**config.mk**
```make
export PLATFORM = ihp-sg13g2
export DESIGN_NAME = serial_alu_sequencer
export DESIGN_NICKNAME = d
export VERILOG_FILES = /design/src/rtl/serial_alu_sequencer.sv
export SDC_FILE = /design/constraint.sdc
export NUM_CORES = 1
export LEC_CHECK = 0
export BUFFER_PORTS_ARGS = -buffer_cell sg13g2_buf_1
export CORE_AREA = 20 20 83 86
export CTS_BUF_LIST = sg13g2_buf_8
export DETAILED_ROUTE_END_ITERATION = 16
export DIE_AREA = 0 0 103 106
export GPL_TIMING_DRIVEN = 0
export PLACE_DENSITY = 0.84
export SETUP_SLACK_MARGIN = 0.05
export SYNTH_ARGS = -nofsm -noshare
export SYNTH_HDL_FRONTEND = slang
export SYNTH_SLANG_ARGS = --single-unit
```
**constraint.sdc**
```tcl
create_clock -name clk -period 0.9 [get_ports clk]
set_input_delay 0.09 -clock clk [delete_from_list [all_inputs] [get_ports clk]]
set_output_delay 0.09 -clock clk [all_outputs]
set_load 0.005 [all_outputs]
```
**src/rtl/serial_alu_sequencer.sv**
```systemverilog
// serial_alu_sequencer: bit-serial ADD/SUB/INC/DEC driver for a 1-bit arithmetic slice
module serial_alu_sequencer #(
    parameter int WIDTH = 4
) (
    input  logic             clk,
    input  logic             rst_n,
    input  logic             start,
    input  logic [1:0]       op,
    input  logic [WIDTH-1:0] a,
    input  logic [WIDTH-1:0] b,
    output logic             ready,
    output logic             done,
    output logic [WIDTH-1:0] result,
    output logic             carry,
    output logic             overflow,
    output logic             zero,
    output logic             slice_a,
    output logic             slice_b,
    output logic             slice_carry_in,
    output logic [1:0]       slice_operation,
    input  logic             slice_out,
    input  logic             slice_carry_out
);
    localparam int CW = $clog2(WIDTH);

    typedef enum logic [1:0] {S_IDLE, S_SHIFT, S_DONE} state_t;

    state_t           r_state, w_next;
    logic [WIDTH-1:0] r_a_sh, r_b_sh, r_result;
    logic [CW-1:0]    r_cnt;
    logic [1:0]       r_sel;
    logic             r_cy, r_carry, r_ovf, r_zero;
    logic             w_last;
    logic [WIDTH-1:0] w_res_next;

    assign w_last     = r_cnt == CW'(WIDTH - 1);
    assign w_res_next = {slice_out, r_result[WIDTH-1:1]};
    assign result     = r_result;
    assign carry      = r_carry;
    assign overflow   = r_ovf;
    assign zero       = r_zero;

    // state register
    always_ff @(posedge clk)
        r_state <= !rst_n ? S_IDLE : w_next;

    // next state, handshake and slice drive; slice inputs are quiet outside SHIFT
    always_comb begin
        w_next          = r_state;
        ready           = 1'b0;
        done            = 1'b0;
        slice_a         = 1'b0;
        slice_b         = 1'b0;
        slice_carry_in  = 1'b0;
        slice_operation = 2'b00;
        case (r_state)
            S_IDLE: begin
                ready  = 1'b1;
                w_next = start ? S_SHIFT : S_IDLE;
            end
            S_SHIFT: begin
                slice_a         = r_a_sh[0];
                slice_b         = r_b_sh[0];
                slice_carry_in  = r_cy;
                slice_operation = r_sel;
                w_next          = w_last ? S_DONE : S_SHIFT;
            end
            S_DONE: begin
                done   = 1'b1;
                w_next = S_IDLE;
            end
            default: w_next = S_IDLE;
        endcase
    end

    // datapath: operand shifters, carry chain register, result collection and flags
    always_ff @(posedge clk) begin
        if (!rst_n) begin
            r_a_sh   <= '0;
            r_b_sh   <= '0;
            r_result <= '0;
            r_cnt    <= '0;
            r_sel    <= '0;
            r_cy     <= 1'b0;
            r_carry  <= 1'b0;
            r_ovf    <= 1'b0;
            r_zero   <= 1'b0;
        end else if (r_state == S_IDLE && start) begin
            // select: ADD=10 SUB=01 INC=11 DEC=00; carry-in is 1 for SUB and INC
            r_a_sh   <= a;
            r_b_sh   <= b;
            r_sel    <= {~op[0], op[0] ^ op[1]};
            r_cy     <= op[0] ^ op[1];
            r_cnt    <= '0;
            r_result <= '0;
            r_carry  <= 1'b0;
            r_ovf    <= 1'b0;
            r_zero   <= 1'b0;
        end else if (r_state == S_SHIFT) begin
            r_result <= w_res_next;
            r_cy     <= slice_carry_out;
            r_a_sh   <= r_a_sh >> 1;
            r_b_sh   <= r_b_sh >> 1;
            r_cnt    <= r_cnt + 1'b1;
            if (w_last) begin
                // r_cy here is the carry into the MSB; XOR with carry out gives signed overflow
                r_carry <= slice_carry_out;
                r_ovf   <= r_cy ^ slice_carry_out;
                r_zero  <= w_res_next == '0;
            end
        end
    end
endmodule

```
# Word level (Yosys, flattened, before mapping)
# Cells that the tools add are included.
# totals
regBits,22
latchBits,0
ram_bits,0
rom_bits,0
in_bits,15
output_inout_bits,14
elab_cells,39
memories,0
# classes
addsub,1
multipliers,0
n_div,0
n_lt_le_gt_ge,0
eq_ne,3
n_shift,0
mux,15
bitwise,4
reduce_logical,6
# ops
operator,n
two-way mux 4 bit,4
two-way mux 1 bit,8
"equality test 2 bit, second input constant",2
zero test 4 bit,1
two-way mux 2 bit,2
case mux 2 bit (2 select lines),1
"adder 2 x 1 -> 2 bit, second input constant",1
"equality test 2 x 1 -> 1 bit, second input constant",1
zero test 2 bit,1
inverter 1 bit,2
AND reduction 2 bit,1
nonzero test 2 bit,1
OR reduction 2 bit,1
bitwise XOR 1 bit,2
logical AND 1 bit,1

# Logic depth before layout (Yosys ltp)
# Gate-level depths: netlist of run 1.
# depth
depth_word,3
ltp_mapped,5
mapped_depth_nobuf,4

# Least setup slack after synthesis of run 1
# OpenSTA, ideal clock, no wires.
# synth_path
path_type,reg2reg
start,register r_state[0]
end,"register r_ovf, in the netlist overflow"
setup_ns,0.124
arrival_ns,0.603
required_ns,0.776
path_slack_ns,0.173
path_stages_with_launch,5
n_path_buf,1
period_less_slack_ns,0.727
path_cell_list,dfrbpq_1 > nor2b_2 > buf_8 > nand4_1 > a21oi_1
# synth_via
elab_chain_cells,3
word_cells_on_any_way,5
classes_between,1 x eq/ne; 4 x reduce/logical
# synth_lines
element,line_no,text
"start, declared",28,"state_t r_state, w_next;"
"start signal, assigned",45,r_state <= !rst_n ? S_IDLE : w_next;
zero test 2 bit,88,end else if (r_state == S_IDLE && start) begin
logical AND 1 bit,88,
OR reduction 2 bit (no source line),n/a,
"end signal, assigned",108,r_ovf <= r_cy ^ slice_carry_out;
"end, declared",32,"logic r_cy, r_carry, r_ovf, r_zero;"
# Several ways; a longest one is shown, not always the timed one.
# A chain may end at the register's enable or synchronous reset.

# Worst setup path in the final report of run 1
# layout_path
start,register r_state[0]
end,output port slice_operation[0]
# layout_via
elab_chain_cells,2
# layout_lines
element,line_no,text
equality test 2 x 1 -> 1 bit,56,case (r_state)
two-way mux 2 bit,56,
"end, declared",20,"output logic [1:0] slice_operation,"
# No other way between the ends.

==> impl_metrics.ini, run 1 <==
[outcome]
outcome = completed

[place]
gp_routability_congestion = 0.525
port_buffers = 27
detailedPlace.worstSlack_ps = -83.8
post-dp-hpwl_um = 3270

[global_route]
via_count_of_the_first_global_routing_pass = 1112
grt_first_pass_wirelength_um = 7360
grt-ovfl-total = 0
grt_max_degree = 9
initial_antenna_violation_count = 0
groute.usage.overall_pct = 6.27

[worst_setup_path]
critPathLaunch = r_state[0]
worstSetupPathType = reg -> out
critical_path.endpoint_type = primary output
worstSetupStartpointType = register
cp.arrival_ps = 800
critical-path-slowest-cell = dfrbpq_2
critical_path.reg2reg.startpoint = r_state[0]
critical_path_peak_fanout = 6
worstPathCellList = nor2b_2, buf_8, buf_16, and2_1, buf_2
worstPathRequired_ps = 810
max_stage_delay_ps = 200

[final_layout]
num-nets-final = 204
final_layout_size_suffix_gt1_share_pct = 25.4
flow.area_growth_from_synthesis_pct = 39.8
antenna_cells_inserted = 0
finalCoreUtilization_pct = 74.4

[synth]
synth_common_cells = dfrbpq_1, a21oi_1, o21ai_1, nand2_1, inv_1
area_fraction_of_the_dominant_cell_type_after_synthesis_pct = 53.7
number_of_different_library_cells_in_the_post_synthesis_netlist = 27
seq_area_frac_synth_pct = 53.7
yosysWarnings = 1
post_synth_main_area_contributors = dfrbpq_1, a21oi_1, o21ai_1
post_synth_top_flop = dfrbpq_1
synthesis.instances = 119
ys_ff_latch = 22
synth_area_leader_cell = dfrbpq_1
post_synth.cell_area_avg_um2 = 16.9
synth_most_common_cell = dfrbpq_1
synth.cell_area_um2 = 2010

[timing]
post_route_setup_slack_ps = 9.98
hold_viol = 0
min_period_ps = 890
finalSetupViolCount = 0
max_slew.worst_pin.slew_ps = 208
slew_viol_final = 0
finalSetupTns_ps = 0
slew_headroom_pct = 91.7
fmax_mhz = 1120
setup_repair_after_global_routing_missed_its_margin = yes
fanout_violations = 0
layout_worst_path_cycle_share_pct = 98.9
fin_skew_ps = 2.07

[clock_tree]
cts_made_buffers = 5
clk_latency_ps = 140
root_buffer = buf_8
worst_setup_hold_path_clk_slew_ps = 30
clkSinkCount = 22
cts-root-to-sink-buffers = 2
tritoncts_clock_tree = done
cts-htree-levels = 2

[routing]
vias = 1077
wirelength_um = 4600
detail_route.wirelength.metal2_um = 2690
route.metal3.wl_um = 1770
route.detailed.drc = 0
metal4WireLength_um = 139
detailed_routing_iteration_count_for_the_pre_antenna_repair_pass = 4
routed_wire_length_per_instance_um = 24.3
violation_count_after_the_first_detailed_route_iteration = 57
route.antenna.remaining_nets = 0
post_drt_via_cell_ratio = 5.70
highest_layer = Metal4

[pwr]
power_density_nw_per_um2 = 823
power.ir.vdd_worst_v = 0.00447
power_leakage_nw = 79.6

[floorplan]
coreArea_um2 = 3770
floorplan.initialDensity_pct = 53.2
rows = 16
die-width_um = 103
num_tap_cells = 0
die_height_um = 106
ioPinCount = 29
die_area_um2 = 10900

[hold_path]
worst_hold_startpoint = a[3]
hold_class = in -> reg

[run]
drv.max_cap_violation_count = 0
cells by family after synthesis:
logic type	share of synthesized area [%]
simple gates	21.0
compound gates	15.2
buf+inv	6.96
xor+xnor	2.89
other cells	0.361
flops	53.7
metal layers:
metal | vias up | track usage, %
Metal4 | 0 | 0
Metal2 | 501 | 18.6
Metal1 | 546 | -
Metal5 | - | 0
Metal3 | 30 | 8.13
cell usage in the layout, fill, tap and decap left out, drive strengths merged:
| master | synthesis | final |
|---|---|---|
| and3 | 2 | 2 |
| nor3 | 5 | 5 |
| nor4 | 2 | 2 |
| nor2 | 7 | 7 |
| or2 | 2 | 2 |
| a21oi | 12 | 12 |
| xnor2 | 1 | 1 |
| nand3 | 2 | 2 |
| nand3b | 1 | 1 |
| o21ai | 12 | 12 |
| xor2 | 3 | 3 |
| nand2 | 10 | 10 |
| tiehi | 1 | 22 |
| a221oi | 6 | 6 |
| nor2b | 1 | 1 |
| and2 | 3 | 3 |
| inv | 10 | 12 |
| nand4 | 3 | 3 |
| nand2b | 8 | 8 |
| dfrbpq | 22 | 22 |
| buf | 6 | 53 |
final cells by class:
class                           instances  area, um^2
Tie cell                               22         160
Clock inverter                          2        10.9
Clock buffer                            5         118
Inverter                               10        58.1
Fill cell                             167         965
Sequential cell                        22        1080
Buffer                                  6        81.6
Timing Repair Buffer                   42         426
Multi-Input combinational cell         80         873
critical path, delay by kind of cell, from the launching register on:
kind	cells	cell delay, ps
flip-flops	1	200
AND/OR/NAND/NOR	2	220
buffers and inverters	3	240
per-stage QoR:
step / hold slack, ps / area, um^2 / cells / power (mW)
floorplan: 193 / 2160 / 140 / 1.52
global placement: 269 / 2360 / 167 / 1.57
detailed placement: 278 / 2410 / 174 / 1.59
CTS: 128 / 2700 / 190 / 2.29
global route: 140 / 2810 / 189 / 2.39
finish: 136 / 2810 / 189 / 2.31
state kept, by name, indices dropped and copies added, names as in the netlist:
name / count
r_sel: 2
r_cy: 1
zero: 1
r_a_sh: 4
r_cnt: 2
r_state: 2
overflow: 1
r_b_sh: 4
carry: 1
result: 4
where the power goes:
part / internal [mW] / switching (mW)
sequential: 1.38 / 0.0204
clock: 0.416 / 0.254
combinational: 0.119 / 0.122
total: 1.92 / 0.396
final timing paths:
kind	cells after the start	end	slack, ps
setup reg to reg	5	overflow	20
hold / removal	3	r_a_sh[3]	140
setup / recovery	5	slice_operation[0]	10
hold reg to reg	2	r_sel[0]	310
timing repair:
| action | 4_1_cts | 5_1_grt |
|---|---|---|
| hold buffers | 0 | 0 |
| setup buffers | 10 | 1 |
| pin swaps | 2 | 14 |
| resized for setup | 20 | 22 |
| setup endpoints to repair | 25 | 25 |
(Power assumes the default switching activity.)
==> inputs of run 2 (changes only) <==
--- a/config.mk
+++ b/config.mk
@@ -11,6 +11,7 @@
 export DETAILED_ROUTE_END_ITERATION = 16
 export DIE_AREA = 0 0 103 106
 export GPL_TIMING_DRIVEN = 0
+export MAX_ROUTING_LAYER = Metal4
 export PLACE_DENSITY = 0.84
 export SETUP_SLACK_MARGIN = 0.05
 export SYNTH_ARGS = -nofsm -noshare
==> constraint.sdc (replaced) <==
create_clock -name clk -period 1 [get_ports clk]
set_input_delay 0.1 -clock clk [delete_from_list [all_inputs] [get_ports clk]]
set_output_delay 0.1 -clock clk [all_outputs]
set_load 0.005 [all_outputs]
==> run 2 against run 1 <==
- non-clock buffer count shrank 4
- critical path type unchanged
- count of clock-buffer cells in the layout is the same
- cell count shrank 2.1%
- worst hold slack gained 11 ps
- utilization shrank 5.2 points
- highest routed layer unchanged
- first-iteration DRC count grew 23%
- register-to-register slack gained 120 ps
- critical path depth is the same
- global-route usage grew 1.8 points
- sequential cell count is the same
- worst setup slack gained 84 ps
- routed wire length shrank 11%
==> impl_metrics.ini, run 2 (synthesis gave the netlist of run 1 again) <==
[worst_setup_path]
worstReg2RegEnd = r_cnt[0]
worstRegToRegCells = 5
timing.reg2reg.setup_slack_ps = 140
critical_path.reg2reg.startpoint = r_state[1]
worstPathRequired_ps = 900
worstSetupStartpointType = register
worstSetupPathType = reg -> out
critPathLaunch = r_state[0]
cp.arrival_ps = 810
critical_path.endpoint_type = primary output
setup.worst_path.end = slice_operation[0]
critical_path_peak_fanout = 8

[place]
post-dp-hpwl_um = 3270
port_buffers = 27
gp_routability_congestion = 0.656

[routing]
detailed_routing_iteration_count_for_the_pre_antenna_repair_pass = 4
wirelength_um = 4100
route.detailed.drc = 0
post_drt_via_cell_ratio = 5.36
route.antenna.remaining_nets = 0
violation_count_after_the_first_detailed_route_iteration = 70
vias = 992
routed_wire_length_per_instance_um = 22.2

[timing]
setup_repair_after_global_routing_missed_its_margin = no
hold_viol = 0
fanout_violations = 0
slew_headroom_pct = 93.5
fmax_mhz = 1100
finalSetupViolCount = 0
min_period_ps = 906
max_slew.worst_pin.slew_ps = 164
fin_hold_ws_ps = 147
finalSetupTns_ps = 0
layout_worst_path_cycle_share_pct = 90.6
slew_viol_final = 0
fin_skew_ps = 1.19

[final_layout]
num-nets-final = 200
final_common_cell = buf_1
flow.area_growth_from_synthesis_pct = 30.0
final_layout_size_suffix_gt1_share_pct = 15.1
antenna_cells_inserted = 0
most-common-layout-cells = buf_1, tiehi, dfrbpq_1, o21ai_1, a21oi_1

[pwr]
power.ir.vdd_worst_v = 0.00614
power_density_nw_per_um2 = 777
power_leakage_nw = 85.0

[floorplan]
die_area_um2 = 10900
die-width_um = 103
die_height_um = 106
ioPinCount = 29
num_tap_cells = 0
rows = 16
coreArea_um2 = 3770
floorplan.initialDensity_pct = 53.2

[hold_path]
hold_class = in -> reg
worst_hold_startpoint = a[3]

[outcome]
outcome = completed

[clock_tree]
cts-root-to-sink-buffers = 2
tritoncts_clock_tree = done
cts_made_buffers = 5
clkSinkCount = 22
root_buffer = buf_8
cts-hold-fix-buffers = 0
clk_latency_ps = 140
cts-htree-levels = 2
worst_setup_hold_path_clk_slew_ps = 30

[global_route]
grt_first_pass_wirelength_um = 6730
via_count_of_the_first_global_routing_pass = 1049
initial_antenna_violation_count = 0
grt-ovfl-total = 0
grt_max_degree = 9
groute.usage.overall_pct = 8.11

[run]
drv.max_cap_violation_count = 0
-- run 2: worst min-delay path by stage --
stage / to / slack [ps] / depth (start not counted)
4_1_cts: r_a_sh[3] / 140 / 3
3_5_place_dp: r_a_sh[3] / 290 / 3
5_1_grt: r_b_sh[3] / 150 / 3
3_3_place_gp: r_sel[0] / 280 / 2
2_1_floorplan: result[3] / 200 / 2
6_report: r_a_sh[3] / 150 / 3
-- run 2: cell type report --
type	instances	area [um^2]
Buffer	6	81.6
Inverter	10	58.1
Timing Repair Buffer	38	310
Fill cell	194	1160
Tie cell	22	160
Sequential cell	22	1080
Clock inverter	2	10.9
Multi-Input combinational cell	80	791
Clock buffer	5	118
-- run 2: per-layer routing --
metal | vias to the layer above | part of all wire [%] | GRT usage, % | wire, um
Metal5 | - | 0 | - | 0
Metal4 | 0 | 3.7 | 0 | 152
Metal3 | 33 | 39 | 7.74 | 1610
Metal2 | 423 | 57 | 16.7 | 2340
Metal1 | 536 | - | - | -
-- run 2: where the power goes --
part	internal (mW)	switching [mW]
Combinational	0.0813	0.0941
Clock	0.374	0.218
Sequential	1.24	0.0177
-- run 2: through the flow --
step	cell area (um^2)	cells	setup WS [ps]	utilization [%]	power, mW
3_3_place_gp	2360	167	197	62.5	1.41
2_1_floorplan	2160	140	273	-	1.37
5_1_grt	2610	185	49.7	69.2	2.11
3_5_place_dp	2410	174	16.2	63.8	1.43
6_report	2610	185	93.9	69.2	2.03
4_1_cts	2560	182	44.1	67.9	2.03
-- run 2: repair_timing --
| item | 4_1_cts | 5_1_grt |
|---|---|---|
| pin swaps | 0 | 1 |
| cloned | 0 | 0 |
| endpoints found under the hold margin | 0 | 0 |
| gates resized for setup | 6 | 9 |
| setup buffers | 1 | 3 |
| setup endpoints to repair | 12 | 20 |
-- run 2: worst max-delay path, cell delays in order (launching register included) --
cell	delay, ps
dfrbpq_2	200
nor2b_2	130
buf_8	90
buf_8	70
and2_1	100
buf_2	80
==> inputs of run 3 (changes only) <==
==> constraint.sdc (replaced) <==
create_clock -name clk -period 1.1 [get_ports clk]
set_input_delay 0.11 -clock clk [delete_from_list [all_inputs] [get_ports clk]]
set_output_delay 0.11 -clock clk [all_outputs]
set_load 0.005 [all_outputs]
==> run 3 against run 2 <==
- critical path depth unchanged
- clock skew barely moved
- largest power group unchanged
- worst hold slack better by 8.8 ps
- cell count is 2.2% lower
- via count down 0.40%
- clock power shrank 8.8%
- register-to-register slack gained 30 ps
- non-clock buffer count decreased by 4
- design area decreased by 2.6%
- global-route usage barely moved
- sequential cell count is the same
- die area is the same
==> impl_metrics.ini, run 3 (synthesis gave the netlist of run 1 again) <==
[final_layout]
most-common-layout-cells = buf_1, tiehi, dfrbpq_1, o21ai_1, a21oi_1
final_common_cell = buf_1
antenna_cells_inserted = 0
layoutNonFillerInstCount = 181
flow.area_growth_from_synthesis_pct = 26.6
layout.filler_cells = 199
finalCoreUtilization_pct = 67.4
post-route-cell-area_um2 = 2540
final_layout_size_suffix_gt1_share_pct = 11.0
num-nets-final = 196

[pwr]
p_clk_share_pct = 29.5
power.ir.vdd_worst_v = 0.00503
sw_frac_of_total_pct = 16.4
power_density_nw_per_um2 = 722
power.switching_uw = 300
cellInternalPower_mw = 1.54
power_leakage_nw = 87.6
combinational_power_share_pct = 8.1
power_mw = 1.84
power_frac_seq_pct = 62.5

[routing]
metal4WireLength_um = 34
post_drt_via_cell_ratio = 5.46
routed_wire_length_per_instance_um = 22.7
wirelength_um = 4100
detail_route.wirelength.metal2_um = 2420
detailed_routing_iteration_count_for_the_pre_antenna_repair_pass = 4
route.metal3.wl_um = 1640
violation_count_after_the_first_detailed_route_iteration = 79
vias = 988
route.antenna.remaining_nets = 0
route.detailed.drc = 0

[hold_path]
worst_hold_startpoint = a[3]
worstHoldEndpoint = r_a_sh[3]
holdPathStages = 3
hold_class = in -> reg

[global_route]
groute.usage.overall_pct = 8.08
via_count_of_the_first_global_routing_pass = 1055
grt-ovfl-total = 0
initial_antenna_violation_count = 0
grt_first_pass_wirelength_um = 6720
grt_max_degree = 9

[clock_tree]
root_buffer = buf_8
cts_made_buffers = 5
tritoncts_clock_tree = done
cts-root-to-sink-buffers = 2
cts-hold-fix-buffers = 0
post-cts-setup-buffer-count = 0
worst_setup_hold_path_clk_slew_ps = 30
clk_latency_ps = 140
clkSinkCount = 22
cts-htree-levels = 2

[worst_setup_path]
worstRegToRegCells = 5
critical_path.endpoint_type = primary output
worstSetupStartpointType = register
critical_path.reg2reg.startpoint = r_state[1]
worstSetupPathType = reg -> out
critical_path_peak_fanout = 8
critical-path-slowest-cell = dfrbpq_2
worstReg2RegEnd = r_cnt[0]
max_stage_delay_ps = 200
worstPathCellList = nor2b_2, buf_8, buf_2, and2_1, buf_1
timing.reg2reg.setup_slack_ps = 170
worstPathRequired_ps = 990
cp.arrival_ps = 890

[floorplan]
floorplan.initialDensity_pct = 53.2
die_area_um2 = 10900
die_height_um = 106
num_tap_cells = 0
rows = 16
ioPinCount = 29
die-width_um = 103
coreArea_um2 = 3770

[timing]
setup_repair_after_global_routing_missed_its_margin = no
slew_headroom_pct = 92.9
min_period_ps = 995
fin_hold_ws_ps = 156
max_slew.worst_pin.slew_ps = 177
post_route_setup_slack_ps = 105
finalSetupTns_ps = 0
slew_viol_final = 0
layout_worst_path_cycle_share_pct = 90.5
fanout_violations = 0
hold_viol = 0
finalSetupViolCount = 0
fin_skew_ps = 1.00
fmax_mhz = 1010

[place]
gp_routability_congestion = 0.656
port_buffers = 27
placed_cell_area_um2 = 2410
post-dp-hpwl_um = 3270
detailedPlace.worstSlack_ps = 116
dp.cells = 174

[outcome]
outcome = completed

[run]
drv.max_cap_violation_count = 0
==> run 3: final cells by class <==
cell class	instances	area (um^2)	area share [%]
Buffer	6	81.6	3.21
Timing Repair Buffer	34	250	9.84
Clock inverter	2	10.9	0.428
Inverter	10	58.1	2.28
Clock buffer	5	118	4.64
Sequential cell	22	1080	42.5
Tie cell	22	160	6.28
Multi-Input combinational cell	80	784	30.8
==> run 3: what timing repair did <==
item | 4_1_cts | 5_1_grt
gates resized for setup | 2 | 2
setup endpoints to repair | 4 | 5
pin swaps | 0 | 0
==> run 3: worst max-delay path by stage <==
stage,startpoint,endpoint,slack (ps),depth (start not counted)
global placement,r_state[0],overflow,300,4
global route,r_state[0],slice_operation[0],60,5
detailed placement,r_state[0],overflow,120,5
CTS,r_state[0],slice_operation[0],60,5
floorplan,r_state[0],overflow,370,4
finish,r_state[0],slice_operation[0],100,5
==> run 3: worst max-delay path: cells and delay by family (launching register included) <==
family,cells,cell delay (ps)
flip-flops,1,200
buffers and inverters,3,290
AND/OR/NAND/NOR,2,260
==> run 3: routing by layer <==
layer / track usage [%] / vias to the layer above / part of all wire [%]
Metal5: - / - / 0
Metal4: 0 / 0 / 0.83
Metal3: 7.83 / 19 / 40
Metal2: 16.5 / 442 / 59
Metal1: - / 527 / -
==> run 3: power by group through the flow <==
stage | clock network [mW] | logic (mW) | registers, mW
after global routing | 0.588 | 0.166 | 1.15
after CTS | 0.554 | 0.146 | 1.14
after floorplan | 0 | 0.0986 | 1.15
after global placement | 0 | 0.131 | 1.15
after detailed placement | 0 | 0.144 | 1.15
final | 0.541 | 0.148 | 1.15
